The PDK used here is ASAP7 with modified .lib files: the timing, capacitance and power values were changed, while the .lef, .gds and wire RC files are unchanged. All results below are for the modified .lib, and differ from what the original PDK gives.

## config.mk

```make
export PLATFORM = asap7
export DESIGN_NAME = store_rmw_controller_flat
export DESIGN_NICKNAME = d
export VERILOG_FILES = /design/src/rtl/store_rmw_controller_if.sv /design/src/rtl/store_rmw_controller.sv /design/src/flat_wrapper.sv
export SDC_FILE = /design/constraint.sdc
export NUM_CORES = 1
export LEC_CHECK = 0
export BUFFER_PORTS_ARGS = -buffer_cell BUFx3_ASAP7_75t_R
export CORE_MARGIN = 1.2
export CORE_UTILIZATION = 50
export CORNER = TC
export CTS_BUF_LIST = BUFx16f_ASAP7_75t_R
export DETAILED_ROUTE_END_ITERATION = 10
export PLACE_DENSITY_LB_ADDON = 0.1
export SYNTH_ARGS = -nofsm -noshare
export SYNTH_HDL_FRONTEND = slang
export SYNTH_SLANG_ARGS = --single-unit
export TC_NLDM_LIB_FILES = /design/modified/asap7sc7p5t_AO_RVT_TT_nldm_211120.lib /design/modified/asap7sc7p5t_INVBUF_RVT_TT_nldm_220122.lib /design/modified/asap7sc7p5t_OA_RVT_TT_nldm_211120.lib /design/modified/asap7sc7p5t_SIMPLE_RVT_TT_nldm_211120.lib /design/modified/asap7sc7p5t_SEQ_RVT_TT_nldm_220123.lib
```

## constraint.sdc

```tcl
# times in ps, capacitances in fF
create_clock -name clk -period 555 [get_ports clk]
set_input_delay 138.75 -clock clk [delete_from_list [all_inputs] [get_ports clk]]
set_output_delay 138.75 -clock clk [all_outputs]
set_load 0.5 [all_outputs]
```

## src/rtl/store_rmw_controller_if.sv

```systemverilog
// Store request and data-memory port bundle for store_rmw_controller.
// master = pipeline + memory side, slave = the controller.
interface store_rmw_controller_if #(
   parameter int unsigned MEM_ADDR_W = 10
) ();
   logic                  req_valid;
   logic                  req_ready;
   logic [31:0]           req_addr;
   logic [31:0]           req_wdata;
   logic [2:0]            req_funct3;
   logic                  mem_rd_en;
   logic [MEM_ADDR_W-1:0] mem_addr;
   logic [31:0]           mem_rdata;
   logic                  mem_wr_en;
   logic [31:0]           mem_wdata;
   logic                  done;
   logic                  store_err;

   modport master (
      output req_valid, req_addr, req_wdata, req_funct3, mem_rdata,
      input  req_ready, mem_rd_en, mem_addr, mem_wr_en, mem_wdata, done, store_err
   );

   modport slave (
      input  req_valid, req_addr, req_wdata, req_funct3, mem_rdata,
      output req_ready, mem_rd_en, mem_addr, mem_wr_en, mem_wdata, done, store_err
   );
endinterface

```

## src/rtl/store_rmw_controller.sv

```systemverilog
// MEM-stage store sequencer: word stores write directly, byte/half stores
// do read-merge-write on the single-port synchronous data memory.
module store_rmw_controller #(
   parameter int unsigned MEM_ADDR_W = 10
) (
   input logic                   clk,
   input logic                   reset,
   store_rmw_controller_if.slave bus
);

   typedef enum logic [2:0] {IDLE, READ, MERGE, WRITE, ERR} state_t;

   localparam logic [2:0] F3_SB = 3'b000;
   localparam logic [2:0] F3_SH = 3'b001;
   localparam logic [2:0] F3_SW = 3'b010;

   state_t                state, state_nxt;
   logic                  half_q, half_nxt;
   logic [1:0]            off_q, off_nxt;
   logic [15:0]           data_q, data_nxt;
   logic                  rd_en_q, rd_en_nxt;
   logic                  wr_en_q, wr_en_nxt;
   logic                  done_q, done_nxt;
   logic                  err_q, err_nxt;
   logic [MEM_ADDR_W-1:0] addr_q, addr_nxt;
   logic [31:0]           wdata_q, wdata_nxt;
   logic [31:0]           merged_c;
   logic [1:0]            req_off_c;
   logic                  unused_addr_bits;

   assign req_off_c        = bus.req_addr[1:0];
   assign unused_addr_bits = ^bus.req_addr[31:MEM_ADDR_W+2];

   // Lane merge of the latched store data into the word read back from memory.
   always_comb begin
      merged_c = bus.mem_rdata;
      unique case ({half_q, off_q})
         3'b000:  merged_c = {bus.mem_rdata[31:8], data_q[7:0]};
         3'b001:  merged_c = {bus.mem_rdata[31:16], data_q[7:0], bus.mem_rdata[7:0]};
         3'b010:  merged_c = {bus.mem_rdata[31:24], data_q[7:0], bus.mem_rdata[15:0]};
         3'b011:  merged_c = {data_q[7:0], bus.mem_rdata[23:0]};
         3'b100:  merged_c = {bus.mem_rdata[31:16], data_q[15:0]};
         3'b110:  merged_c = {data_q[15:0], bus.mem_rdata[15:0]};
         default: merged_c = bus.mem_rdata;
      endcase
   end

   // Next state plus next value of every registered output.
   always_comb begin
      state_nxt = state;
      half_nxt  = half_q;
      off_nxt   = off_q;
      data_nxt  = data_q;
      addr_nxt  = addr_q;
      wdata_nxt = wdata_q;
      rd_en_nxt = 1'b0;
      wr_en_nxt = 1'b0;
      done_nxt  = 1'b0;
      err_nxt   = 1'b0;

      unique case (state)
         IDLE: begin
            if (bus.req_valid) begin
               half_nxt = (bus.req_funct3 == F3_SH);
               off_nxt  = req_off_c;
               data_nxt = bus.req_wdata[15:0];
               addr_nxt = bus.req_addr[MEM_ADDR_W+1:2];
               if (bus.req_funct3 == F3_SW && req_off_c == 2'b00) begin
                  state_nxt = WRITE;
                  wdata_nxt = bus.req_wdata;
                  wr_en_nxt = 1'b1;
                  done_nxt  = 1'b1;
               end else if (bus.req_funct3 == F3_SB ||
                            (bus.req_funct3 == F3_SH && !req_off_c[0])) begin
                  state_nxt = READ;
                  rd_en_nxt = 1'b1;
               end else begin
                  state_nxt = ERR;
                  err_nxt   = 1'b1;
                  done_nxt  = 1'b1;
               end
            end
         end
         READ:  state_nxt = MERGE;
         MERGE: begin
            state_nxt = WRITE;
            wdata_nxt = merged_c;
            wr_en_nxt = 1'b1;
            done_nxt  = 1'b1;
         end
         WRITE:   state_nxt = IDLE;
         ERR:     state_nxt = IDLE;
         default: state_nxt = IDLE;
      endcase
   end

   always_ff @(posedge clk or posedge reset) begin
      if (reset) begin
         state   <= IDLE;
         half_q  <= 1'b0;
         off_q   <= 2'b00;
         data_q  <= 16'h0;
         addr_q  <= '0;
         wdata_q <= 32'h0;
         rd_en_q <= 1'b0;
         wr_en_q <= 1'b0;
         done_q  <= 1'b0;
         err_q   <= 1'b0;
      end else begin
         state   <= state_nxt;
         half_q  <= half_nxt;
         off_q   <= off_nxt;
         data_q  <= data_nxt;
         addr_q  <= addr_nxt;
         wdata_q <= wdata_nxt;
         rd_en_q <= rd_en_nxt;
         wr_en_q <= wr_en_nxt;
         done_q  <= done_nxt;
         err_q   <= err_nxt;
      end
   end

   assign bus.req_ready = (state == IDLE);
   assign bus.mem_rd_en = rd_en_q;
   assign bus.mem_wr_en = wr_en_q;
   assign bus.mem_addr  = addr_q;
   assign bus.mem_wdata = wdata_q;
   assign bus.done      = done_q;
   assign bus.store_err = err_q;

endmodule

```

## src/flat_wrapper.sv

```systemverilog
// flat-port wrapper written by rule: the top's interface ports become plain ports
module store_rmw_controller_flat 
#(
   parameter int unsigned MEM_ADDR_W = 10
)
  (clk, reset, bus_req_valid, bus_req_addr, bus_req_wdata, bus_req_funct3, bus_mem_rdata, bus_req_ready, bus_mem_rd_en, bus_mem_addr, bus_mem_wr_en, bus_mem_wdata, bus_done, bus_store_err);
  store_rmw_controller_if #(.MEM_ADDR_W(MEM_ADDR_W)) bus_i ();
  input logic clk;
  input logic reset;
  input wire logic [$bits(bus_i.req_valid)-1:0] bus_req_valid;
  input wire logic [$bits(bus_i.req_addr)-1:0] bus_req_addr;
  input wire logic [$bits(bus_i.req_wdata)-1:0] bus_req_wdata;
  input wire logic [$bits(bus_i.req_funct3)-1:0] bus_req_funct3;
  input wire logic [$bits(bus_i.mem_rdata)-1:0] bus_mem_rdata;
  output wire logic [$bits(bus_i.req_ready)-1:0] bus_req_ready;
  output wire logic [$bits(bus_i.mem_rd_en)-1:0] bus_mem_rd_en;
  output wire logic [$bits(bus_i.mem_addr)-1:0] bus_mem_addr;
  output wire logic [$bits(bus_i.mem_wr_en)-1:0] bus_mem_wr_en;
  output wire logic [$bits(bus_i.mem_wdata)-1:0] bus_mem_wdata;
  output wire logic [$bits(bus_i.done)-1:0] bus_done;
  output wire logic [$bits(bus_i.store_err)-1:0] bus_store_err;
  assign bus_i.req_valid = bus_req_valid;
  assign bus_i.req_addr = bus_req_addr;
  assign bus_i.req_wdata = bus_req_wdata;
  assign bus_i.req_funct3 = bus_req_funct3;
  assign bus_i.mem_rdata = bus_mem_rdata;
  assign bus_req_ready = bus_i.req_ready;
  assign bus_mem_rd_en = bus_i.mem_rd_en;
  assign bus_mem_addr = bus_i.mem_addr;
  assign bus_mem_wr_en = bus_i.mem_wr_en;
  assign bus_mem_wdata = bus_i.mem_wdata;
  assign bus_done = bus_i.done;
  assign bus_store_err = bus_i.store_err;
  store_rmw_controller #(.MEM_ADDR_W(MEM_ADDR_W)) u_core (.clk(clk), .reset(reset), .bus(bus_i));
endmodule
```

## asap7_excerpts/config.mk

```make
# Excerpt of asap7/config.mk
# The design's config.mk overrides what is set with ?=.
export DONT_USE_CELLS          = *x1p*_ASAP7* *xp*_ASAP7*
export DONT_USE_CELLS          += SDF* ICG*
export IO_PLACER_H             ?= M4
export IO_PLACER_V             ?= M5
export MIN_ROUTING_LAYER       ?= M2
export MIN_CLK_ROUTING_LAYER   ?= M4
export MAX_ROUTING_LAYER       ?= M7
```

## asap7_excerpts/tech.lef

```lef
# Excerpt of asap7/lef/asap7_tech_1x_201209.lef
LAYER M2
  TYPE ROUTING ;
  DIRECTION HORIZONTAL ;
  WIDTH 0.018 ;
  PITCH 0.045 0.036 ;
END M2
LAYER M3
  TYPE ROUTING ;
  DIRECTION VERTICAL ;
  PITCH 0.036 ;
  WIDTH 0.018 ;
END M3
LAYER M4
  TYPE ROUTING ;
  DIRECTION HORIZONTAL ;
  PITCH 0.048 ;
  WIDTH 0.024 ;
END M4
LAYER M5
  TYPE ROUTING ;
  DIRECTION VERTICAL ;
  PITCH 0.048 ;
  WIDTH 0.024 ;
END M5
LAYER M6
  TYPE ROUTING ;
  DIRECTION HORIZONTAL ;
  PITCH 0.064 ;
  WIDTH 0.032 ;
END M6
LAYER M7
  TYPE ROUTING ;
  DIRECTION VERTICAL ;
  PITCH 0.064 ;
  WIDTH 0.032 ;
  TYPE ROUTING ;
  DIRECTION VERTICAL ;
END M7
# Excerpt of asap7/lef/asap7sc7p5t_28_R_1x_220121a.lef
SITE asap7sc7p5t
  CLASS CORE ;
  SIZE 0.054 BY 0.270 ;
END asap7sc7p5t
```

## asap7_excerpts/setRC.tcl

```tcl
# Excerpt of asap7/setRC.tcl
# Resistance in kohm and capacitance in fF, per um of wire. Final timing uses extracted values instead.
set_layer_rc -layer M2 -resistance 4.62311E-02 -capacitance 1.84542E-01
set_layer_rc -layer M3 -resistance 3.63251E-02 -capacitance 1.53955E-01
set_layer_rc -layer M4 -resistance 2.03083E-02 -capacitance 1.89434E-01
set_layer_rc -layer M5 -resistance 1.93005E-02 -capacitance 1.71593E-01
set_layer_rc -layer M6 -resistance 1.18619E-02 -capacitance 1.76146E-01
set_layer_rc -layer M7 -resistance 1.25311E-02 -capacitance 1.47030E-01
set_wire_rc -signal -resistance 3.23151E-02 -capacitance 1.73323E-01
set_wire_rc -clock -resistance 5.13971E-02 -capacitance 1.44549E-01
```

## asap7_excerpts/modified/cells.lib

```liberty
/* modified .lib (not the original values) */
/* Excerpt of the modified library that the flow read. Cells: for some kinds of gate, the type with
   the most total area after synthesis of run 1. Some cells of the worst setup path after layout of
   run 1 are included. Some of that path's arcs have their delay table, with only the index points
   near the path's slews and loads. Of an arc's conditions, only those that set its delay on the
   path are kept. Further tables are examples, with their first few index points only. Units and
   nominal conditions, the same in each file, are given once. Everything else is left out. */
/* /design/modified/asap7sc7p5t_AO_RVT_TT_nldm_211120.lib (modified) */
library (asap7sc7p5t_AO_RVT_TT_nldm_211120) {
  delay_model : table_lookup;
  capacitive_load_unit (1,ff);
  leakage_power_unit : "1pW";
  time_unit : "1ps";
  voltage_unit : "1V";
  input_threshold_pct_fall : 50;
  input_threshold_pct_rise : 50;
  nom_voltage : 0.7;
  output_threshold_pct_fall : 50;
  output_threshold_pct_rise : 50;
  slew_lower_threshold_pct_fall : 10;
  slew_lower_threshold_pct_rise : 10;
  slew_upper_threshold_pct_fall : 90;
  slew_upper_threshold_pct_rise : 90;
  lu_table_template (delay_template_7x7_x1) {
    variable_1 : input_net_transition;
    variable_2 : total_output_net_capacitance;
  }
  cell (AO21x1_ASAP7_75t_R) {
    area : 0.08748;
    pin (Y) {
      direction : output;
      function : "(A1 * A2) + (B)";
      timing () {
        related_pin : "B";
        timing_sense : positive_unate;
        timing_type : combinational;
        when : "(!A1 * A2)";
        cell_rise (delay_template_7x7_x1) {
          index_1 ("5, 10, 20");
          index_2 ("0.72, 1.44");
          values ( \
            "11.2761, 13.8056", \
            "12.722, 15.2563", \
            "15.1561, 17.6981" \
          );
        }
      }
    }
    pin (A1) {
      direction : input;
      capacitance : 0.617188;
    }
    pin (A2) {
      direction : input;
      capacitance : 0.632722;
    }
    pin (B) {
      direction : input;
      capacitance : 0.633518;
    }
  }
  cell (AO221x1_ASAP7_75t_R) {
    area : 0.1458;
    leakage_power () {
      value : 67.3206;
    }
    pin (Y) {
      direction : output;
      function : "(A1 * A2) + (B1 * B2) + (C)";
    }
    pin (A1) {
      direction : input;
      capacitance : 0.52382;
    }
    pin (A2) {
      direction : input;
      capacitance : 0.485743;
    }
    pin (B1) {
      direction : input;
      capacitance : 0.574798;
    }
    pin (B2) {
      direction : input;
      capacitance : 0.538299;
    }
    pin (C) {
      direction : input;
      capacitance : 0.53464;
    }
  }
}
/* /design/modified/asap7sc7p5t_INVBUF_RVT_TT_nldm_220122.lib (modified) */
library (asap7sc7p5t_INVBUF_RVT_TT_nldm_211120) {
  lu_table_template (delay_template_7x7_x1) {
    variable_1 : input_net_transition;
    variable_2 : total_output_net_capacitance;
  }
  power_lut_template (power_template_7x7_x1) {
    variable_1 : input_transition_time;
    variable_2 : total_output_net_capacitance;
  }
  cell (BUFx2_ASAP7_75t_R) {
    area : 0.0729;
    leakage_power () {
      value : 88.6769;
    }
    pin (Y) {
      direction : output;
      function : "A";
    }
    pin (A) {
      direction : input;
      capacitance : 0.737305;
    }
  }
  cell (BUFx3_ASAP7_75t_R) {
    area : 0.08748;
    pin (Y) {
      direction : output;
      function : "A";
      timing () {
        related_pin : "A";
        timing_sense : positive_unate;
        timing_type : combinational;
        cell_rise (delay_template_7x7_x1) {
          index_1 ("5, 10, 20");
          index_2 ("1.44, 2.88, 5.76, 11.52, 23.04, 46.08, 92.16");
          values ( \
            "10.2751, 11.8878, 14.7161, 19.9929, 30.2925, 50.7408, 91.579", \
            "11.4624, 13.0671, 15.8936, 21.1764, 31.4686, 51.9298, 92.7695", \
            "13.6675, 15.2563, 18.0639, 23.29, 33.586, 54.0494, 94.8847" \
          );
        }
      }
    }
    pin (A) {
      direction : input;
      capacitance : 0.868834;
    }
  }
  cell (INVx1_ASAP7_75t_R) {
    area : 0.04374;
    leakage_power () {
      value : 49.1124;
    }
    pin (Y) {
      direction : output;
      function : "!A";
      internal_power () {
        related_pin : "A";
        rise_power (power_template_7x7_x1) {
          index_1 ("5, 10");
          index_2 ("0.72, 1.44, 2.88");
          values ( \
            "0.226131, 0.232048, 0.236045", \
            "0.216201, 0.221783, 0.223492" \
          );
        }
      }
    }
    pin (A) {
      direction : input;
      capacitance : 0.694319;
    }
  }
  cell (INVx3_ASAP7_75t_R) {
    area : 0.0729;
    pin (Y) {
      direction : output;
      function : "!A";
      timing () {
        related_pin : "A";
        timing_sense : negative_unate;
        timing_type : combinational;
        cell_rise (delay_template_7x7_x1) {
          index_1 ("40, 80");
          index_2 ("5.76, 11.52");
          values ( \
            "20.6519, 28.7481", \
            "28.0438, 39.2905" \
          );
        }
      }
    }
    pin (A) {
      direction : input;
      capacitance : 1.97888;
    }
  }
}
/* /design/modified/asap7sc7p5t_OA_RVT_TT_nldm_211120.lib (modified) */
library (asap7sc7p5t_OA_RVT_TT_nldm_211120) {
  lu_table_template (delay_template_7x7_x1) {
    variable_1 : input_net_transition;
    variable_2 : total_output_net_capacitance;
  }
  power_lut_template (power_template_7x7_x1) {
    variable_1 : input_transition_time;
    variable_2 : total_output_net_capacitance;
  }
  cell (OA211x2_ASAP7_75t_R) {
    area : 0.11664;
    pin (Y) {
      direction : output;
      function : "(A1 * B * C) + (A2 * B * C)";
      timing () {
        related_pin : "C";
        timing_sense : positive_unate;
        timing_type : combinational;
        when : "(A1 * !A2 * B)";
        cell_rise (delay_template_7x7_x1) {
          index_1 ("40, 80, 160");
          index_2 ("1.44, 2.88, 5.76");
          values ( \
            "20.7081, 23.2874, 27.5989", \
            "23.8882, 26.5318, 30.8975", \
            "28.1593, 30.9175, 35.404" \
          );
        }
      }
    }
    pin (A1) {
      direction : input;
      capacitance : 0.571068;
    }
    pin (A2) {
      direction : input;
      capacitance : 0.604782;
    }
    pin (B) {
      direction : input;
      capacitance : 0.46076;
    }
    pin (C) {
      direction : input;
      capacitance : 0.473211;
    }
  }
  cell (OA21x2_ASAP7_75t_R) {
    area : 0.10206;
    leakage_power () {
      value : 103.137;
    }
    pin (Y) {
      direction : output;
      function : "(A1 * B) + (A2 * B)";
      internal_power () {
        related_pin : "B";
        when : "(!A1 * A2)";
        rise_power (power_template_7x7_x1) {
          index_1 ("5, 10, 20");
          index_2 ("1.44, 2.88");
          values ( \
            "0.284909, 0.298677", \
            "0.278835, 0.292188", \
            "0.271971, 0.278153" \
          );
        }
      }
    }
    pin (A1) {
      direction : input;
      capacitance : 0.64898;
    }
    pin (A2) {
      direction : input;
      capacitance : 0.684322;
    }
    pin (B) {
      direction : input;
      capacitance : 0.670005;
    }
  }
}
/* /design/modified/asap7sc7p5t_SIMPLE_RVT_TT_nldm_211120.lib (modified) */
library (asap7sc7p5t_SIMPLE_RVT_TT_nldm_211120) {
  lu_table_template (delay_template_7x7_x1) {
    variable_1 : input_net_transition;
    variable_2 : total_output_net_capacitance;
  }
  cell (AND2x2_ASAP7_75t_R) {
    area : 0.08748;
    leakage_power () {
      value : 128.816;
    }
    pin (Y) {
      direction : output;
      function : "(A * B)";
    }
    pin (A) {
      direction : input;
      capacitance : 0.575158;
    }
    pin (B) {
      direction : input;
      capacitance : 0.626323;
    }
  }
  cell (AND4x2_ASAP7_75t_R) {
    area : 0.11664;
    pin (Y) {
      direction : output;
      function : "(A * B * C * D)";
      timing () {
        related_pin : "D";
        timing_sense : positive_unate;
        timing_type : combinational;
        cell_rise (delay_template_7x7_x1) {
          index_1 ("5, 10, 20");
          index_2 ("11.52, 23.04, 46.08");
          values ( \
            "49.0436, 68.0064, 104.77", \
            "49.8, 68.7743, 105.522", \
            "51.0486, 70.0394, 106.779" \
          );
        }
      }
    }
    pin (A) {
      direction : input;
      capacitance : 0.706981;
    }
    pin (B) {
      direction : input;
      capacitance : 0.655874;
    }
    pin (C) {
      direction : input;
      capacitance : 0.652933;
    }
    pin (D) {
      direction : input;
      capacitance : 0.673321;
    }
  }
  cell (NAND2x1_ASAP7_75t_R) {
    area : 0.08748;
    leakage_power () {
      value : 61.1278;
    }
    pin (Y) {
      direction : output;
      function : "(!A) + (!B)";
      timing () {
        related_pin : "A";
        timing_sense : negative_unate;
        timing_type : combinational;
        cell_rise (delay_template_7x7_x1) {
          index_1 ("5, 10");
          index_2 ("0.72, 1.44");
          values ( \
            "6.33003, 8.13819", \
            "7.37642, 9.24394" \
          );
        }
      }
    }
    pin (A) {
      direction : input;
      capacitance : 1.34665;
    }
    pin (B) {
      direction : input;
      capacitance : 1.34685;
    }
  }
  cell (NOR2x1_ASAP7_75t_R) {
    area : 0.08748;
    leakage_power () {
      value : 50.0583;
    }
    pin (Y) {
      direction : output;
      function : "(!A * !B)";
    }
    pin (A) {
      direction : input;
      capacitance : 1.08147;
    }
    pin (B) {
      direction : input;
      capacitance : 1.09855;
    }
  }
  cell (NOR2x2_ASAP7_75t_R) {
    area : 0.1458;
    pin (Y) {
      direction : output;
      function : "(!A * !B)";
      timing () {
        related_pin : "B";
        timing_sense : negative_unate;
        timing_type : combinational;
        cell_fall (delay_template_7x7_x1) {
          index_1 ("20, 40, 80, 160");
          index_2 ("11.52, 23.04, 46.08, 92.16");
          values ( \
            "23.5505, 38.5643, 68.4952, 128.454", \
            "29.286, 44.2329, 74.1145, 133.954", \
            "39.1098, 55.9475, 85.9496, 145.542", \
            "52.9565, 75.3643, 108.886, 168.783" \
          );
        }
      }
    }
    pin (A) {
      direction : input;
      capacitance : 2.08525;
    }
    pin (B) {
      direction : input;
      capacitance : 2.2149;
    }
  }
  cell (OR2x2_ASAP7_75t_R) {
    area : 0.08748;
    leakage_power () {
      value : 82.6023;
    }
    pin (Y) {
      direction : output;
      function : "(A) + (B)";
      timing () {
        related_pin : "A";
        timing_sense : positive_unate;
        timing_type : combinational;
        cell_rise (delay_template_7x7_x1) {
          index_1 ("5, 10");
          index_2 ("1.44, 2.88, 5.76");
          values ( \
            "19.2508, 22.761, 29.0404", \
            "21.0864, 24.6132, 30.8955" \
          );
        }
      }
    }
    pin (A) {
      direction : input;
      capacitance : 0.481381;
    }
    pin (B) {
      direction : input;
      capacitance : 0.494726;
    }
  }
  cell (TIEHIx1_ASAP7_75t_R) {
    area : 0.04374;
    leakage_power () {
      value : 0.42088;
    }
    pin (H) {
      direction : output;
      function : "1";
    }
  }
  cell (XNOR2x2_ASAP7_75t_R) {
    area : 0.16038;
    leakage_power () {
      value : 236.537;
    }
    pin (Y) {
      direction : output;
      function : "(A * B) + (!A * !B)";
      timing () {
        related_pin : "A";
        timing_sense : positive_unate;
        timing_type : combinational;
        when : "B";
        cell_rise (delay_template_7x7_x1) {
          index_1 ("5, 10, 20");
          index_2 ("1.44, 2.88, 5.76");
          values ( \
            "21.0035, 24.5481, 30.6354", \
            "22.1109, 25.655, 31.7435", \
            "24.2671, 27.7996, 33.8654" \
          );
        }
      }
    }
    pin (A) {
      direction : input;
      capacitance : 1.245;
    }
    pin (B) {
      direction : input;
      capacitance : 1.20365;
    }
  }
}
/* /design/modified/asap7sc7p5t_SEQ_RVT_TT_nldm_220123.lib (modified) */
library (asap7sc7p5t_SEQ_RVT_TT_nldm_220123) {
  lu_table_template (delay_template_7x7) {
    variable_1 : input_net_transition;
    variable_2 : total_output_net_capacitance;
  }
  power_lut_template (passive_power_template_7x1) {
    variable_1 : input_transition_time;
  }
  cell (DFFASRHQNx1_ASAP7_75t_R) {
    area : 0.37908;
    leakage_power () {
      value : 277.013;
    }
    pin (QN) {
      direction : output;
      function : "IQN";
      timing () {
        related_pin : "CLK";
        timing_sense : non_unate;
        timing_type : rising_edge;
        cell_rise (delay_template_7x7) {
          index_1 ("5, 10");
          index_2 ("0.72, 1.44, 2.88");
          values ( \
            "33.8488, 37.2719, 42.9011", \
            "34.9871, 38.4091, 44.0421" \
          );
        }
      }
    }
    pin (CLK) {
      direction : input;
      capacitance : 0.629543;
      internal_power () {
        when : "(!D * !RESETN * !SETN * !QN)";
        rise_power (passive_power_template_7x1) {
          index_1 ("5, 10, 20");
          values ( \
            "0.344448, 0.340699, 0.334404" \
          );
        }
      }
    }
    pin (D) {
      direction : input;
      capacitance : 0.763883;
    }
    pin (RESETN) {
      direction : input;
      capacitance : 1.00611;
    }
    pin (SETN) {
      direction : input;
      capacitance : 1.46805;
    }
    ff (IQN,IQNN) {
      clear : "!SETN";
      clocked_on : "CLK";
      next_state : "!D";
      preset : "!RESETN";
    }
  }
}
```

(results with the modified .lib)
* After elaboration in Yosys (flattened, before gate mapping)
Index checks and enable logic that the tools add are counted. Widths: inputs -> output; s select.
Word-level totals: bits in registers 68, input bits 102, memories 0, latch bits 0, output and inout port bits 47, word-level logic and storage cells 54, memory bits (read-only) 0, memory bits (writable) 0
Cells by class: reductions and logical operators 11, bitwise logic cells 0, shifts and indexed selects 0, $lt $le $gt $ge 0, $add $sub $neg 0, divide/modulo/power cells 0, equality and inequality tests 11, $mul 0, muxes and demuxes 22
Operators with widths (count):
- $pmux 32 s6 | 1
- $mux 32 | 2
- $pmux 32 s2 | 1
- $eq 3x2->1 const B | 4
- $mux 1 | 12
- $eq 3x1->1 const B | 3
- $logic_not 3->1 | 3
- $mux 3 | 3
- $pmux 3 s3 | 1
- $eq 3x3->1 const B | 2
- $pmux 1 s2 | 2
- $reduce_and 3->1 | 1
- $logic_and 1x1->1 | 2
- $logic_not 2->1 | 1
- $ne 2x1->1 const B | 1
- $ne 2x2->1 const B | 1
- $reduce_and 2->1 | 1
- $reduce_bool 2->1 | 1
- $logic_not 1->1 | 1
- $logic_or 1x1->1 | 1

* Longest topological paths before layout
Gate-level depths: netlist of run 1.
depth in word-level cells 7, depth in mapped cells 7, depth with buffers taken out 6

* Least setup slack after synthesis of run 1
No wires, ideal clock.
kind input to register, start point input port bus_req_valid, end point register u_core.wdata_q[16], in the netlist u_core.bus.mem_wdata[16], setup time 12.3 ps, required time 542.7 ps, path slack 247.6 ps, path buffers 1, stages on the path 7, arrival 295.1 ps, cell sequence AND4x2 -> AND5x2 -> NOR2x2 -> INVx3 -> BUFx6f -> OA211x2 -> AO21x2
On the way: longest elaborated chain between the ends 2
RTL lines:
- from (decl) | RTL line flat_wrapper.sv:10 | input wire logic [$bits(bus_i.req_valid)-1:0] bus_req_valid;
- $ne 2x2->1 (no line)
- $reduce_and 3->1 (no line)
- to (signal assigned) | RTL line store_rmw_controller.sv:115 | wdata_q <= wdata_nxt;
- to (decl) | RTL line store_rmw_controller.sv:26 | logic [31:0] wdata_q, wdata_nxt;
No other way between the ends. A chain may end at the register's enable or synchronous reset.

* Worst setup path after layout of run 1
start point input port bus_req_valid, end point register u_core.wdata_q[18], in the netlist u_core.bus.mem_wdata[18]
The elaborated chain is that of the path after synthesis.

* Use of the excerpt's cells after synthesis of run 1
Cells by type:
- DFFASRHQNx1 | count 68, area 25.777 µm²
- OA21x2 | count 39, area 3.980 µm²
- OA211x2 | count 30, area 3.499 µm²
- INVx1 | count 75, area 3.280 µm²
- AO221x1 | count 18, area 2.624 µm²
- OR2x2 | count 30, area 2.624 µm²
- AO21x1 | count 29, area 2.537 µm²
- BUFx2 | count 26, area 1.895 µm²
- AND2x2 | count 21, area 1.837 µm²
- NAND2x1 | count 21, area 1.837 µm²
- NOR2x1 | count 7, area 0.612 µm²
- XNOR2x2 | count 1, area 0.160 µm²
- NOR2x2 | count 1, area 0.146 µm²
- AND4x2 | count 1, area 0.117 µm²
- INVx3 | count 1, area 0.073 µm²
- TIEHIx1 | count 1, area 0.044 µm²
- types not in the excerpt (11) | count 66, area 7.290 µm²
- all cells | count 435, area 58.335 µm²

* Worst setup path after layout of run 1, arc by arc
With extracted wires. A load is pins plus wire; the timer also models wire resistance, so a delay can differ from the table's value at that load.
Launch: kind input to register, arrival at the input port 138.8 ps
Arcs:
- BUFx3 | pins A->Y, edges rise->rise, wire delay to the input 0.1 ps, input transition 0.2 ps, fanout 3, load 2.97 fF, cell delay 10.7 ps
- AND4x2 | pins D->Y, edges rise->rise, wire delay to the input 0.3 ps, input transition 8.9 ps, fanout 28, load 24.03 fF, cell delay 68.4 ps
- AND5x2 | pins D->Y, edges rise->rise, wire delay to the input 2.7 ps, input transition 96.7 ps, fanout 1, load 0.90 fF, cell delay 41.6 ps
- BUFx3 | pins A->Y, edges rise->rise, wire delay to the input 0.1 ps, input transition 12.5 ps, fanout 23, load 24.89 fF, cell delay 26.8 ps
- NOR2x2 | pins B->Y, edges rise->fall, wire delay to the input 2.5 ps, input transition 58.5 ps, fanout 27, load 23.82 fF, cell delay 47.7 ps
- INVx3 | pins A->Y, edges fall->rise, wire delay to the input 3.7 ps, input transition 78.6 ps, fanout 17, load 10.98 fF, cell delay 35.5 ps
- OA211x2 | pins C->Y, edges rise->rise, wire delay to the input 4.5 ps, input transition 51.6 ps, fanout 1, load 0.73 fF, cell delay 20.3 ps
- AO21x1 | pins B->Y, edges rise->rise, wire delay to the input 0.1 ps, input transition 9.0 ps, fanout 1, load 1.02 fF, cell delay 13.4 ps
At the end point: arrival 417.2 ps, required time 572.9 ps, path slack 155.7 ps

(results with the modified .lib)
==> impl_results.html, run 1 <==
<table>
<tr><th>Metric</th><th>Value</th></tr>
<tr><th colspan="2">Timing</th></tr>
<tr><td>Tightest Pin Transition</td><td>234 ps</td></tr>
<tr><td>FMAX</td><td>2500 MHz</td></tr>
<tr><td>Share of the cycle needed by the critical path after routing</td><td>0.719</td></tr>
<tr><td>Number of max-slew violations in the final report</td><td>0</td></tr>
<tr><td>Final setup TNS</td><td>0 ps</td></tr>
<tr><td>Worst clock skew on the final layout</td><td>3.36 ps</td></tr>
<tr><td>Setup repair after global routing missed its margin</td><td>no</td></tr>
<tr><td>Tightest slew margin relative to the limit</td><td>0.270</td></tr>
<tr><td>Final count of hold timing violations</td><td>0</td></tr>
<tr><td>Number of endpoints failing setup at the final stage</td><td>0</td></tr>
<tr><td>Final period demand of the worst path</td><td>399 ps</td></tr>
<tr><th colspan="2">Yosys</th></tr>
<tr><td>Adder and majority gate portion of the synthesized area</td><td>0</td></tr>
<tr><td>Post-synthesis compound-gate area fraction</td><td>0.289</td></tr>
<tr><td>Simple logic cell fraction of the synthesized area</td><td>0.173</td></tr>
<tr><td>Post-Syn Area</td><td>58.3 um2</td></tr>
<tr><td>Mean instance size in the synthesized netlist</td><td>0.134 um2</td></tr>
<tr><td>Part of the Yosys area used for sequential elements</td><td>0.442</td></tr>
<tr><td>Combinational family with the most area after synthesis</td><td>compound AO/OA/AOI/OAI gates</td></tr>
<tr><td>Yosys warns</td><td>1</td></tr>
<tr><td>Gate Count Post-Synth</td><td>435</td></tr>
<tr><td>Post-synthesis xor/xnor area fraction</td><td>0.00275</td></tr>
<tr><td>Post-synthesis sequential element count</td><td>68</td></tr>
<tr><td>Post-synth cell types</td><td>27</td></tr>
<tr><th colspan="2">Critical path</th></tr>
<tr><td>Most used cell along the critical path</td><td>BUFx3_ASAP7_75t_R</td></tr>
<tr><td>Critical Path Max Stage Delay</td><td>68 ps</td></tr>
<tr><td>Worst-path fanout max</td><td>28</td></tr>
<tr><td>Type of element launching the critical path</td><td>primary input</td></tr>
<tr><td>Arrival time of the worst setup path</td><td>417 ps</td></tr>
<tr><td>Worst R2R Setup Slack</td><td>215 ps</td></tr>
<tr><td>Required time at the endpoint of the critical path</td><td>573 ps</td></tr>
<tr><td>R2r endpoint</td><td>u_core.bus.mem_wdata[18]$_DFFE_PP0P_</td></tr>
<tr><td>Number of cells traversed by the worst register-to-register path</td><td>7</td></tr>
<tr><td>Origin of the critical flop-to-flop path</td><td>u_core.state[1]$_DFFE_PP0P_</td></tr>
<tr><td>Ordered cell list for the critical path</td><td>BUFx3 -&gt; AND4x2 -&gt; AND5x2 -&gt; BUFx3 -&gt; NOR2x2 -&gt; INVx3 -&gt; OA211x2 -&gt; AO21x1</td></tr>
<tr><td>Capturing instance or port of the critical path</td><td>u_core.bus.mem_wdata[18]$_DFFE_PP0P_</td></tr>
<tr><td>Worst setup startpoint</td><td>bus_req_valid</td></tr>
<tr><td>Critical Path End Type</td><td>flip-flop</td></tr>
<tr><td>Critical setup path kind</td><td>primary input to flip-flop</td></tr>
<tr><td>Standard cell with the maximum stage delay on the critical path</td><td>AND4x2_ASAP7_75t_R</td></tr>
<tr><th colspan="2">Die</th></tr>
<tr><td>Floorplan die height</td><td>13.2 um</td></tr>
<tr><td>I/O pin count</td><td>149</td></tr>
<tr><td>Core region area</td><td>113 um2</td></tr>
<tr><td>Die footprint</td><td>174 um2</td></tr>
<tr><td>Number of rows in the core area</td><td>39</td></tr>
<tr><td>Die W</td><td>13.2 um</td></tr>
<tr><td>Starting density of the core</td><td>0.516</td></tr>
<tr><th colspan="2">GRT</th></tr>
<tr><td>Tot GR Track Use</td><td>0.0989</td></tr>
<tr><td>Largest net degree at the start of global routing</td><td>41</td></tr>
<tr><td>Global-route wire length before repair</td><td>2240 um</td></tr>
<tr><td>Vias in the first global route</td><td>4481</td></tr>
<tr><td>Remaining global-route overflow</td><td>0</td></tr>
<tr><th colspan="2">Clocking</th></tr>
<tr><td>Number of sinks handled by clock tree synthesis</td><td>68</td></tr>
<tr><td>Clk buf depth</td><td>2</td></tr>
<tr><td>Hold-fix buffers at CTS</td><td>0</td></tr>
<tr><td>Latest clock arrival within the worst-skew pair</td><td>34 ps</td></tr>
<tr><td>Clk pin slew, worst setup/hold paths</td><td>7 ps</td></tr>
<tr><td>Level count of the clock H-tree</td><td>3</td></tr>
<tr><td>Clock Tree Root</td><td>BUFx16f_ASAP7_75t_R</td></tr>
<tr><td>CTS resizes</td><td>0</td></tr>
<tr><td>Cts bufs inserted</td><td>9</td></tr>
<tr><td>CTS tree</td><td>done</td></tr>
<tr><td>Number of buffers added for setup after CTS</td><td>0</td></tr>
<tr><th colspan="2">Place</th></tr>
<tr><td>DP Cell Count</td><td>684</td></tr>
<tr><td>Port buffer count</td><td>128</td></tr>
<tr><td>HPWL after detailed placement</td><td>1010 um</td></tr>
<tr><td>Final Wtd Congestion</td><td>0.569</td></tr>
<tr><th colspan="2">Flow run</th></tr>
<tr><td>Max-cap violations</td><td>0</td></tr>
<tr><th colspan="2">Final layout</th></tr>
<tr><td>Most common cell after layout, fill and taps aside</td><td>BUFx3_ASAP7_75t_R</td></tr>
<tr><td>Filler instances</td><td>664</td></tr>
<tr><td>Layout cell share with drive strength beyond 1</td><td>0.452</td></tr>
<tr><td>Most frequent cells in the layout</td><td>131 x BUFx3_ASAP7_75t_R, 76 x INVx1_ASAP7_75t_R, 68 x DFFASRHQNx1_ASAP7_75t_R, 68 x TIEHIx1_ASAP7_75t_R, 39 x OA21x2_ASAP7_75t_R</td></tr>
<tr><td>Antenna Cells</td><td>0</td></tr>
<tr><td>Area grow syn2layout</td><td>30.6%</td></tr>
<tr><td>Post-layout net count</td><td>719</td></tr>
<tr><td>Count of non-filler cells in the finished layout</td><td>699</td></tr>
<tr><th colspan="2">Power and ir drop</th></tr>
<tr><td>Leakage power of the design</td><td>40.2 nW</td></tr>
<tr><td>Worst IR drop on VDD</td><td>0.00717 V</td></tr>
<tr><td>Power Dens Cells</td><td>16900 nW/um2</td></tr>
<tr><th colspan="2">Routing</th></tr>
<tr><td>Length of the first detailed-routing pass in iterations</td><td>4</td></tr>
<tr><td>DR vias</td><td>4697</td></tr>
<tr><td>Post-detailed-route DRC marker count</td><td>0</td></tr>
<tr><td>Number of nets still failing antenna checks after routing</td><td>0</td></tr>
<tr><td>Iter 0 DRT Violations</td><td>161</td></tr>
<tr><td>Drt total wl</td><td>1420 um</td></tr>
<tr><td>Routed WL per cell</td><td>2.03 um</td></tr>
<tr><td>Post-DR vias/cell</td><td>6.72</td></tr>
<tr><th colspan="2">Worst hold path</th></tr>
<tr><td>Worst min path class</td><td>flip-flop to flip-flop</td></tr>
<tr><th colspan="2">Run status</th></tr>
<tr><td>Run status</td><td>complete, no violations</td></tr>
</table>
[metal layers]
| metal | vias up | global-route usage | routed length [um] |
|---|---|---|---|
| M1 | 1769 | - | - |
| M2 | 2520 | 0.229 | 528 |
| M3 | 336 | 0.176 | 625 |
| M4 | 72 | 0.0419 | 186 |
| M5 | 0 | 0.0431 | 78 |
| M6 | 0 | 0 | 0 |
| M7 | - | 0 | 0 |
[synthesized netlist by cell type (all sizes together)]
library cell,number,area [um2]
XNOR2,1,0.160
OA21,39,3.98
BUF,27,2.04
AND3,15,1.31
AO22,9,1.18
DFFASRHQN,68,25.8
AOI22,6,0.875
OR3,14,1.22
AND5,1,0.292
INV,76,3.35
NOR2,8,0.758
NAND2,21,1.84
AOI21,7,0.816
AND2,21,1.84
OR2,30,2.62
OA211,30,3.50
OR5,1,0.117
AO21,38,3.46
OA22,2,0.292
TIEHI,1,0.0437
AND4,1,0.117
AO221,18,2.62
OAI21,1,0.117
[cell type report]
class                           count  area (um2)  share of cell area
Multi-Input combinational cell    263        27.1               0.356
Sequential cell                    68        25.8               0.338
Timing Repair Buffer              131        11.5               0.150
Inverter                           76        3.37              0.0442
Tie cell                           68        2.97              0.0390
Clock buffer                        9        2.89              0.0379
Tap cell                           78        2.27              0.0298
Clock inverter                      6       0.350             0.00459
[state kept, by name, indices dropped and copies added (netlist names)]
name / cells
u_core.state: 3
u_core.bus.store_err: 1
u_core.bus.mem_wr_en: 1
u_core.bus.mem_rd_en: 1
u_core.half_q: 1
u_core.off_q: 2
u_core.bus.done: 1
u_core.bus.mem_wdata: 32
u_core.bus.mem_addr: 10
u_core.data_q: 16
[stage by stage]
| stage | hold slack, ps | worst slack (ps) | cell area [um2] | utilization | total power, mW |
|---|---|---|---|---|---|
| floorplan | 45.7 | 192 | 61.3 | - | 0.957 |
| global placement | 47.2 | 129 | 73.0 | 0.645 | 1.08 |
| detailed placement | 47.0 | 123 | 73.0 | 0.645 | 1.08 |
| CTS | 47.3 | 157 | 76.2 | 0.673 | 1.29 |
| global route | 48.8 | 146 | 76.2 | 0.673 | 1.33 |
| finish | 47.9 | 156 | 76.2 | 0.673 | 1.29 |
[kinds of logic (layout without fill, tap and decap cells)]
| logic type | count (synthesis) | count (layout) |
|---|---|---|
| flops | 68 | 68 |
| buf+inv | 103 | 222 |
| compound gates | 150 | 150 |
| simple gates | 112 | 112 |
| xor+xnor | 1 | 1 |
| other cells | 1 | 68 |
[report_power, final]
group / leakage [nW] / switching (mW) / internal [mW]
Sequential: 11.7 / 0.0590 / 0.329
Clock: 3.29 / 0.0801 / 0.129
Combinational: 25.2 / 0.258 / 0.435
[worst min path at each step]
stage          cells past startpoint                       endpoint                          start  slack [ps]
2_1_floorplan                      2  u_core.data_q[15]$_DFFE_PP0P_  u_core.data_q[15]$_DFFE_PP0P_          46
3_3_place_gp                       2   u_core.data_q[9]$_DFFE_PP0P_   u_core.data_q[9]$_DFFE_PP0P_          47
3_5_place_dp                       2   u_core.data_q[9]$_DFFE_PP0P_   u_core.data_q[9]$_DFFE_PP0P_          47
4_1_cts                            2   u_core.data_q[9]$_DFFE_PP0P_   u_core.data_q[9]$_DFFE_PP0P_          47
5_1_grt                            2  u_core.data_q[15]$_DFFE_PP0P_  u_core.data_q[15]$_DFFE_PP0P_          49
6_report                           2   u_core.data_q[9]$_DFFE_PP0P_   u_core.data_q[9]$_DFFE_PP0P_          48
[worst max-delay path, delay by kind of cell]
kind / cells / cell delay (ps)
buf+inv: 3 / 73
simple gates: 3 / 158
compound gates: 2 / 34
No activity file was read; power rests on OpenSTA's default activity.
==> inputs of run 2 (changes only) <==
Settings changed: ABC_AREA from default to 1, CORE_UTILIZATION 50 to 48.
Clock period 555 ps to 360 ps, I/O delays scaled along.
(results with the modified .lib)
==> impl_results.html, run 2 <==
<table>
<tr><th>Metric</th><th>Value</th></tr>
<tr><th colspan="2">Run status</th></tr>
<tr><td>Run status</td><td>complete, no violations</td></tr>
<tr><th colspan="2">Yosys</th></tr>
<tr><td>Post-Syn Area</td><td>62.3 um2</td></tr>
<tr><td>Gate Count Post-Synth</td><td>462</td></tr>
<tr><td>Post-synthesis sequential element count</td><td>68</td></tr>
<tr><td>Mean instance size in the synthesized netlist</td><td>0.135 um2</td></tr>
<tr><td>Post-synthesis async set-or-reset flop share</td><td>1.00</td></tr>
<tr><td>Post-synth cell types</td><td>25</td></tr>
<tr><td>Area share of the largest cell type after synthesis</td><td>0.414</td></tr>
<tr><td>Top post-synthesis cells by area</td><td>DFFASRHQNx1_ASAP7_75t_R 41%, OAI21x1_ASAP7_75t_R 9.4%, NAND2x1_ASAP7_75t_R 8.7%, NOR2x1_ASAP7_75t_R 7.4%, OA21x2_ASAP7_75t_R 6.6%</td></tr>
<tr><td>Top cell type by total area after synthesis</td><td>DFFASRHQNx1_ASAP7_75t_R</td></tr>
<tr><td>Most used standard cells in the synthesized netlist</td><td>71 x INVx1_ASAP7_75t_R, 68 x DFFASRHQNx1_ASAP7_75t_R, 62 x NAND2x1_ASAP7_75t_R, 53 x NOR2x1_ASAP7_75t_R, 50 x OAI21x1_ASAP7_75t_R</td></tr>
<tr><td>Count leader, synth</td><td>INVx1_ASAP7_75t_R</td></tr>
<tr><td>Predominant post-synthesis flop cell</td><td>DFFASRHQNx1_ASAP7_75t_R</td></tr>
<tr><td>Yosys warns</td><td>1</td></tr>
<tr><td>Part of the Yosys area used for sequential elements</td><td>0.414</td></tr>
<tr><th colspan="2">GRT</th></tr>
<tr><td>Global-route wire length before repair</td><td>2200 um</td></tr>
<tr><td>Vias in the first global route</td><td>4431</td></tr>
<tr><td>Remaining global-route overflow</td><td>0</td></tr>
<tr><td>Tot GR Track Use</td><td>0.0892</td></tr>
<tr><td>Largest net degree at the start of global routing</td><td>69</td></tr>
<tr><th colspan="2">Final layout</th></tr>
<tr><td>Antenna Cells</td><td>0</td></tr>
<tr><td>Post-layout net count</td><td>751</td></tr>
<tr><td>Area of the multi-input gates</td><td>30.1 um2</td></tr>
<tr><td>Fin area</td><td>79.8 um2</td></tr>
<tr><td>Most frequent cells in the layout</td><td>131 x BUFx3_ASAP7_75t_R, 71 x INVx1_ASAP7_75t_R, 68 x DFFASRHQNx1_ASAP7_75t_R, 68 x TIEHIx1_ASAP7_75t_R, 62 x NAND2x1_ASAP7_75t_R</td></tr>
<tr><td>Sequential cell area</td><td>25.8 um2</td></tr>
<tr><td>Flip-flop count of the largest register, all copies and words added</td><td>32</td></tr>
<tr><td>Area grow syn2layout</td><td>28.2%</td></tr>
<tr><td>Count of non-filler cells in the finished layout</td><td>735</td></tr>
<tr><td>Most common cell after layout, fill and taps aside</td><td>BUFx3_ASAP7_75t_R</td></tr>
<tr><td>Filler instances</td><td>732</td></tr>
<tr><td>Layout cell share with drive strength beyond 1</td><td>0.317</td></tr>
<tr><th colspan="2">Clocking</th></tr>
<tr><td>CTS resizes</td><td>0</td></tr>
<tr><td>Clock Tree Root</td><td>BUFx16f_ASAP7_75t_R</td></tr>
<tr><td>Cts bufs inserted</td><td>9</td></tr>
<tr><td>Clk buf depth</td><td>2</td></tr>
<tr><td>Level count of the clock H-tree</td><td>3</td></tr>
<tr><td>Hold-fix buffers at CTS</td><td>0</td></tr>
<tr><td>Latest clock arrival within the worst-skew pair</td><td>35 ps</td></tr>
<tr><td>Number of sinks handled by clock tree synthesis</td><td>68</td></tr>
<tr><td>CTS tree</td><td>done</td></tr>
<tr><td>Clk pin slew, worst setup/hold paths</td><td>8 ps</td></tr>
<tr><td>Number of buffers added for setup after CTS</td><td>0</td></tr>
<tr><th colspan="2">Worst hold path</th></tr>
<tr><td>Worst min path class</td><td>flip-flop to flip-flop</td></tr>
<tr><td>Number of cells on the worst hold path</td><td>2</td></tr>
<tr><th colspan="2">Die</th></tr>
<tr><td>Number of rows in the core area</td><td>41</td></tr>
<tr><td>Die footprint</td><td>190 um2</td></tr>
<tr><td>Core region area</td><td>126 um2</td></tr>
<tr><td>Floorplan die height</td><td>13.8 um</td></tr>
<tr><td>Starting density of the core</td><td>0.496</td></tr>
<tr><td>Die W</td><td>13.8 um</td></tr>
<tr><td>I/O pin count</td><td>149</td></tr>
<tr><th colspan="2">Power and ir drop</th></tr>
<tr><td>Power Dens Cells</td><td>23000 nW/um2</td></tr>
<tr><td>Comb pwr share</td><td>0.496</td></tr>
<tr><td>Worst IR drop on VDD</td><td>0.00570 V</td></tr>
<tr><td>Switching share of total power</td><td>0.363</td></tr>
<tr><td>Switching power summed over all nets</td><td>665 uW</td></tr>
<tr><td>Share of total power in sequential cells</td><td>0.327</td></tr>
<tr><td>Leakage power of the design</td><td>40.3 nW</td></tr>
<tr><td>Clock group share of total power</td><td>0.176</td></tr>
<tr><td>Internal power</td><td>1.17 mW</td></tr>
<tr><th colspan="2">Timing</th></tr>
<tr><td>Tightest slew margin relative to the limit</td><td>0.487</td></tr>
<tr><td>Final count of hold timing violations</td><td>0</td></tr>
<tr><td>Number of max-slew violations in the final report</td><td>0</td></tr>
<tr><td>Worst clock skew on the final layout</td><td>3.17 ps</td></tr>
<tr><td>Final period demand of the worst path</td><td>246 ps</td></tr>
<tr><td>Tightest Pin Transition</td><td>164 ps</td></tr>
<tr><td>Final setup TNS</td><td>0 ps</td></tr>
<tr><td>Number of endpoints failing setup at the final stage</td><td>0</td></tr>
<tr><td>Share of the cycle needed by the critical path after routing</td><td>0.684</td></tr>
<tr><td>FMAX</td><td>4060 MHz</td></tr>
<tr><td>Setup repair after global routing missed its margin</td><td>no</td></tr>
<tr><td>Worst setup margin</td><td>114 ps</td></tr>
<tr><th colspan="2">Critical path</th></tr>
<tr><td>Number of cells traversed by the worst register-to-register path</td><td>6</td></tr>
<tr><td>Worst-path fanout max</td><td>35</td></tr>
<tr><td>Arrival time of the worst setup path</td><td>267 ps</td></tr>
<tr><td>Worst R2R Setup Slack</td><td>114 ps</td></tr>
<tr><td>Type of element launching the critical path</td><td>flip-flop</td></tr>
<tr><td>Critical setup path kind</td><td>flip-flop to flip-flop</td></tr>
<tr><td>Most used cell along the critical path</td><td>OA21x2_ASAP7_75t_R</td></tr>
<tr><td>Standard cell with the maximum stage delay on the critical path</td><td>DFFASRHQNx1_ASAP7_75t_R</td></tr>
<tr><td>Ordered cell list for the critical path</td><td>NAND2x2 -&gt; NOR2x2 -&gt; INVx3 -&gt; OA21x2 -&gt; BUFx6f -&gt; OA21x2</td></tr>
<tr><td>Critical Path Max Stage Delay</td><td>54 ps</td></tr>
<tr><td>Critical Path End Type</td><td>flip-flop</td></tr>
<tr><td>Required time at the endpoint of the critical path</td><td>381 ps</td></tr>
<tr><th colspan="2">Place</th></tr>
<tr><td>HPWL after detailed placement</td><td>1020 um</td></tr>
<tr><td>Cell Area, Placed</td><td>76.6 um2</td></tr>
<tr><td>Port buffer count</td><td>128</td></tr>
<tr><td>Placement Setup Slack</td><td>104 ps</td></tr>
<tr><td>DP Cell Count</td><td>720</td></tr>
<tr><td>Final Wtd Congestion</td><td>0.561</td></tr>
<tr><th colspan="2">Routing</th></tr>
<tr><td>Post-DR vias/cell</td><td>6.24</td></tr>
<tr><td>Iter 0 DRT Violations</td><td>37</td></tr>
<tr><td>Length of the first detailed-routing pass in iterations</td><td>2</td></tr>
<tr><td>Routed WL per cell</td><td>1.86 um</td></tr>
<tr><td>Post-detailed-route DRC marker count</td><td>0</td></tr>
<tr><td>Number of nets still failing antenna checks after routing</td><td>0</td></tr>
<tr><td>DR vias</td><td>4585</td></tr>
<tr><td>Drt total wl</td><td>1370 um</td></tr>
<tr><th colspan="2">Flow run</th></tr>
<tr><td>Max-cap violations</td><td>0</td></tr>
</table>
run 2: cell count changes in the layout (fill, tap and decap cells not counted), sizes merged, moves of 10 or more:
| cell | change |
|---|---|
| NAND3 | +10 |
| OAI22 | +18 |
| NAND2 | +44 |
| AO221 | -18 |
| OA211 | -29 |
| NOR2 | +48 |
| OR3 | -14 |
| OAI21 | +49 |
| OR2 | -30 |
| AND2 | -17 |
run 2: power by group through the flow:
stage / registers, mW / logic (mW) / clock network (mW)
2_1_floorplan: 0.571 / 0.777 / 0
3_3_place_gp: 0.601 / 0.906 / 0
3_5_place_dp: 0.603 / 0.912 / 0
4_1_cts: 0.601 / 0.915 / 0.326
5_1_grt: 0.608 / 0.948 / 0.334
6_report: 0.600 / 0.910 / 0.323
run 2: area by class of cell:
| type | count | share of cell area |
|---|---|---|
| clock buffers | 9 | 0.0362 |
| clock inverters | 6 | 0.00438 |
| inverters | 78 | 0.0451 |
| multi-input cells | 291 | 0.377 |
| flip-flops and latches | 68 | 0.323 |
| well taps | 82 | 0.0300 |
| tie cells | 68 | 0.0373 |
| repair buffers | 133 | 0.147 |
run 2: critical path, delay by kind of cell (launching register included):
kind	cells	cell delay, ps
AOI/OAI and AO/OA	2	64
buffers and inverters	2	58
DFF	1	54
and+or+nand+nor	2	30
run 2: stage by stage:
step           total power [mW]  hold slack, ps   util
6_report                   1.83            45.6  0.636
5_1_grt                    1.89            46.9  0.636
4_1_cts                    1.84            45.8  0.636
3_5_place_dp               1.51            45.6  0.610
3_3_place_gp               1.51            45.6  0.610
2_1_floorplan              1.35            44.6      -
run 2: cell families after synthesis:
logic type      Yosys count  share of synthesized area
compound gates          144                      0.252
flops                    68                      0.414
other cells               1                   0.000703
buf+inv                 102                      0.102
simple gates            147                      0.231
run 2: worst paths after layout:
kind                                                       from                              endpoint
max in group asynchronous                                 reset  u_core.bus.mem_wdata[30]$_DFFE_PP0P_
min                        u_core.bus.mem_wdata[18]$_DFFE_PP0P_  u_core.bus.mem_wdata[18]$_DFFE_PP0P_
min reg2reg                u_core.bus.mem_wdata[18]$_DFFE_PP0P_  u_core.bus.mem_wdata[18]$_DFFE_PP0P_
max                                 u_core.state[0]$_DFFE_PP0P_   u_core.bus.mem_wdata[2]$_DFFE_PP0P_
min in group asynchronous                                 reset    u_core.bus.mem_addr[9]$_DFFE_PP0P_
max reg2reg                         u_core.state[0]$_DFFE_PP0P_   u_core.bus.mem_wdata[2]$_DFFE_PP0P_
run 2: layer usage:
| metal | vias to the layer above | routed length [um] | GRT usage |
|---|---|---|---|
| M1 | 1775 | - | - |
| M2 | 2470 | 523 | 0.199 |
| M3 | 260 | 638 | 0.168 |
| M4 | 80 | 128 | 0.0334 |
| M5 | 0 | 77 | 0.0403 |
| M6 | 0 | 0 | 0 |
| M7 | - | 0 | 0 |
==> inputs of run 3 (changes only) <==
Settings changed: ABC_AREA 1 to 0, CORE_UTILIZATION 48 to 50.
Clock period 360 ps to 230 ps, I/O delays scaled along.
(results with the modified .lib)
==> impl_results.html, run 3 (synthesis gave the netlist of run 1 again) <==
<table>
<tr><th>Metric</th><th>Value</th></tr>
<tr><th colspan="2">Routing</th></tr>
<tr><td>Number of nets still failing antenna checks after routing</td><td>0</td></tr>
<tr><td>Routed WL per cell</td><td>2.02 um</td></tr>
<tr><td>Post-detailed-route DRC marker count</td><td>0</td></tr>
<tr><td>Length of the first detailed-routing pass in iterations</td><td>4</td></tr>
<tr><td>Iter 0 DRT Violations</td><td>155</td></tr>
<tr><td>DR vias</td><td>4848</td></tr>
<tr><td>Drt total wl</td><td>1450 um</td></tr>
<tr><td>Post-DR vias/cell</td><td>6.77</td></tr>
<tr><th colspan="2">Clocking</th></tr>
<tr><td>Number of sinks handled by clock tree synthesis</td><td>68</td></tr>
<tr><td>CTS resizes</td><td>0</td></tr>
<tr><td>CTS tree</td><td>done</td></tr>
<tr><td>Number of buffers added for setup after CTS</td><td>0</td></tr>
<tr><td>Level count of the clock H-tree</td><td>3</td></tr>
<tr><td>Clk pin slew, worst setup/hold paths</td><td>8 ps</td></tr>
<tr><td>Clock Tree Root</td><td>BUFx16f_ASAP7_75t_R</td></tr>
<tr><td>Cts bufs inserted</td><td>9</td></tr>
<tr><td>Latest clock arrival within the worst-skew pair</td><td>34 ps</td></tr>
<tr><td>Hold-fix buffers at CTS</td><td>0</td></tr>
<tr><td>Clk buf depth</td><td>2</td></tr>
<tr><th colspan="2">Final layout</th></tr>
<tr><td>Antenna Cells</td><td>0</td></tr>
<tr><td>Post-layout net count</td><td>735</td></tr>
<tr><td>Layout cell share with drive strength beyond 1</td><td>0.464</td></tr>
<tr><td>Flip-flop count of the largest register, all copies and words added</td><td>32</td></tr>
<tr><td>Fin area</td><td>77.9 um2</td></tr>
<tr><td>Area grow syn2layout</td><td>33.5%</td></tr>
<tr><td>Most frequent cells in the layout</td><td>143 x BUFx3_ASAP7_75t_R, 78 x INVx1_ASAP7_75t_R, 68 x DFFASRHQNx1_ASAP7_75t_R, 68 x TIEHIx1_ASAP7_75t_R, 39 x OA21x2_ASAP7_75t_R</td></tr>
<tr><td>Most common cell after layout, fill and taps aside</td><td>BUFx3_ASAP7_75t_R</td></tr>
<tr><th colspan="2">Critical path</th></tr>
<tr><td>Critical Path End Type</td><td>flip-flop</td></tr>
<tr><td>Worst-path fanout max</td><td>17</td></tr>
<tr><td>Critical setup path kind</td><td>flip-flop to flip-flop</td></tr>
<tr><td>Number of cells traversed by the worst register-to-register path</td><td>6</td></tr>
<tr><td>Origin of the critical flop-to-flop path</td><td>u_core.state[0]$_DFFE_PP0P_</td></tr>
<tr><td>R2r endpoint</td><td>u_core.bus.mem_wdata[18]$_DFFE_PP0P_</td></tr>
<tr><td>Arrival time of the worst setup path</td><td>230 ps</td></tr>
<tr><td>Ordered cell list for the critical path</td><td>AND4x2 -&gt; AND5x2 -&gt; NOR2x2 -&gt; INVx3 -&gt; OA211x2 -&gt; AO21x1</td></tr>
<tr><td>Required time at the endpoint of the critical path</td><td>250 ps</td></tr>
<tr><td>Type of element launching the critical path</td><td>flip-flop</td></tr>
<tr><td>Critical Path Max Stage Delay</td><td>48 ps</td></tr>
<tr><td>Standard cell with the maximum stage delay on the critical path</td><td>DFFASRHQNx1_ASAP7_75t_R</td></tr>
<tr><td>Worst R2R Setup Slack</td><td>20 ps</td></tr>
<tr><th colspan="2">Worst hold path</th></tr>
<tr><td>Number of cells on the worst hold path</td><td>2</td></tr>
<tr><td>Worst-case hold path end point</td><td>u_core.bus.mem_addr[2]$_DFFE_PP0P_</td></tr>
<tr><td>Worst min path class</td><td>primary input to flip-flop</td></tr>
<tr><td>Worst Min Path Start</td><td>bus_req_addr[4]</td></tr>
<tr><th colspan="2">Place</th></tr>
<tr><td>Port buffer count</td><td>128</td></tr>
<tr><td>HPWL after detailed placement</td><td>1070 um</td></tr>
<tr><td>Cell Area, Placed</td><td>74.6 um2</td></tr>
<tr><td>Final Wtd Congestion</td><td>0.575</td></tr>
<tr><th colspan="2">GRT</th></tr>
<tr><td>Global-route wire length before repair</td><td>2270 um</td></tr>
<tr><td>Vias in the first global route</td><td>4546</td></tr>
<tr><td>Largest net degree at the start of global routing</td><td>69</td></tr>
<tr><td>Tot GR Track Use</td><td>0.100</td></tr>
<tr><td>Remaining global-route overflow</td><td>0</td></tr>
<tr><th colspan="2">Die</th></tr>
<tr><td>I/O pin count</td><td>149</td></tr>
<tr><td>Die W</td><td>13.2 um</td></tr>
<tr><td>Die footprint</td><td>174 um2</td></tr>
<tr><td>Core region area</td><td>113 um2</td></tr>
<tr><td>Floorplan die height</td><td>13.2 um</td></tr>
<tr><td>Starting density of the core</td><td>0.516</td></tr>
<tr><td>Number of rows in the core area</td><td>39</td></tr>
<tr><th colspan="2">Timing</th></tr>
<tr><td>Worst clock skew on the final layout</td><td>3.53 ps</td></tr>
<tr><td>Setup repair after global routing missed its margin</td><td>no</td></tr>
<tr><td>FMAX</td><td>4750 MHz</td></tr>
<tr><td>Hold Slack</td><td>37.2 ps</td></tr>
<tr><td>Share of the cycle needed by the critical path after routing</td><td>0.915</td></tr>
<tr><td>Final count of hold timing violations</td><td>0</td></tr>
<tr><td>Number of endpoints failing setup at the final stage</td><td>0</td></tr>
<tr><td>Tightest slew margin relative to the limit</td><td>0.622</td></tr>
<tr><td>Number of max-slew violations in the final report</td><td>0</td></tr>
<tr><td>Final period demand of the worst path</td><td>210 ps</td></tr>
<tr><td>Tightest Pin Transition</td><td>121 ps</td></tr>
<tr><td>Final setup TNS</td><td>0 ps</td></tr>
<tr><th colspan="2">Power and ir drop</th></tr>
<tr><td>Leakage power of the design</td><td>41.8 nW</td></tr>
<tr><td>Power Dens Cells</td><td>41000 nW/um2</td></tr>
<tr><td>Worst IR drop on VDD</td><td>0.0178 V</td></tr>
<tr><th colspan="2">Flow run</th></tr>
<tr><td>Max-cap violations</td><td>0</td></tr>
<tr><th colspan="2">Run status</th></tr>
<tr><td>Run status</td><td>complete, no violations</td></tr>
</table>
[run 3: cell types whose count changed in the layout (fill, tap and decap cells not counted), sizes merged, moves of 10 or more]
| cell | change |
|---|---|
| OAI21 | -49 |
| NOR2 | -48 |
| NAND2 | -44 |
| OR2 | +30 |
| OA211 | +29 |
| AO221 | +18 |
| OAI22 | -18 |
| AND2 | +17 |
| BUF | +14 |
| OR3 | +14 |
| NAND3 | -10 |
[run 3: power by group]
group	total [mW]	switching [mW]	leakage, nW	internal (mW)
combinational	1.78	0.677	26.8	1.10
sequential	0.901	0.107	11.7	0.795
clock	0.508	0.195	3.29	0.313
[run 3: layout make-up]
class / count / area, um2
repair buffers: 147 / 13.1
well taps: 78 / 2.27
clock inverters: 7 / 0.379
multi-input cells: 263 / 27.1
clock buffers: 9 / 2.89
flip-flops and latches: 68 / 25.8
fillers: 670 / 35.3
inverters: 76 / 3.37
tie cells: 68 / 2.97
[run 3: worst max-delay path by stage]
stage / depth (start not counted) / start / endpoint / slack (ps)
finish: 6 / u_core.state[0]$_DFFE_PP0P_ / u_core.bus.mem_wdata[18]$_DFFE_PP0P_ / 20
floorplan: 7 / bus_req_valid / u_core.bus.mem_wdata[16]$_DFFE_PP0P_ / 4
global placement: 7 / bus_req_valid / u_core.bus.mem_wdata[6]$_DFFE_PP0P_ / 7
detailed placement: 7 / bus_req_valid / u_core.bus.mem_wdata[17]$_DFFE_PP0P_ / 7
global route: 6 / u_core.off_q[0]$_DFFE_PP0P_ / u_core.bus.mem_wdata[2]$_DFFE_PP0P_ / 15
CTS: 6 / u_core.off_q[0]$_DFFE_PP0P_ / u_core.bus.mem_wdata[2]$_DFFE_PP0P_ / 19
[run 3: metal layers]
layer  global-route usage  routed length [um]
M7                      0                   0
M6                      0                   0
M5                 0.0424                  74
M4                 0.0417                 182
M3                  0.181                 647
M2                  0.231                 541
[run 3: critical path: cells and delay by family, from the launching register on]
kind / cells / cell delay [ps]
AOI/OAI and AO/OA: 2 / 32
buffers and inverters: 1 / 20
DFF: 1 / 48
and+or+nand+nor: 3 / 90
[run 3: per-stage QoR]
| stage | util | power [mW] | setup slack (ps) | instances |
|---|---|---|---|---|
| floorplan | - | 2.31 | 3.89 | 502 |
| global placement | 0.659 | 2.67 | 6.95 | 700 |
| detailed placement | 0.659 | 2.68 | 7.33 | 700 |
| CTS | 0.688 | 3.20 | 19.4 | 716 |
| global route | 0.688 | 3.28 | 14.6 | 716 |
| finish | 0.688 | 3.19 | 19.5 | 716 |
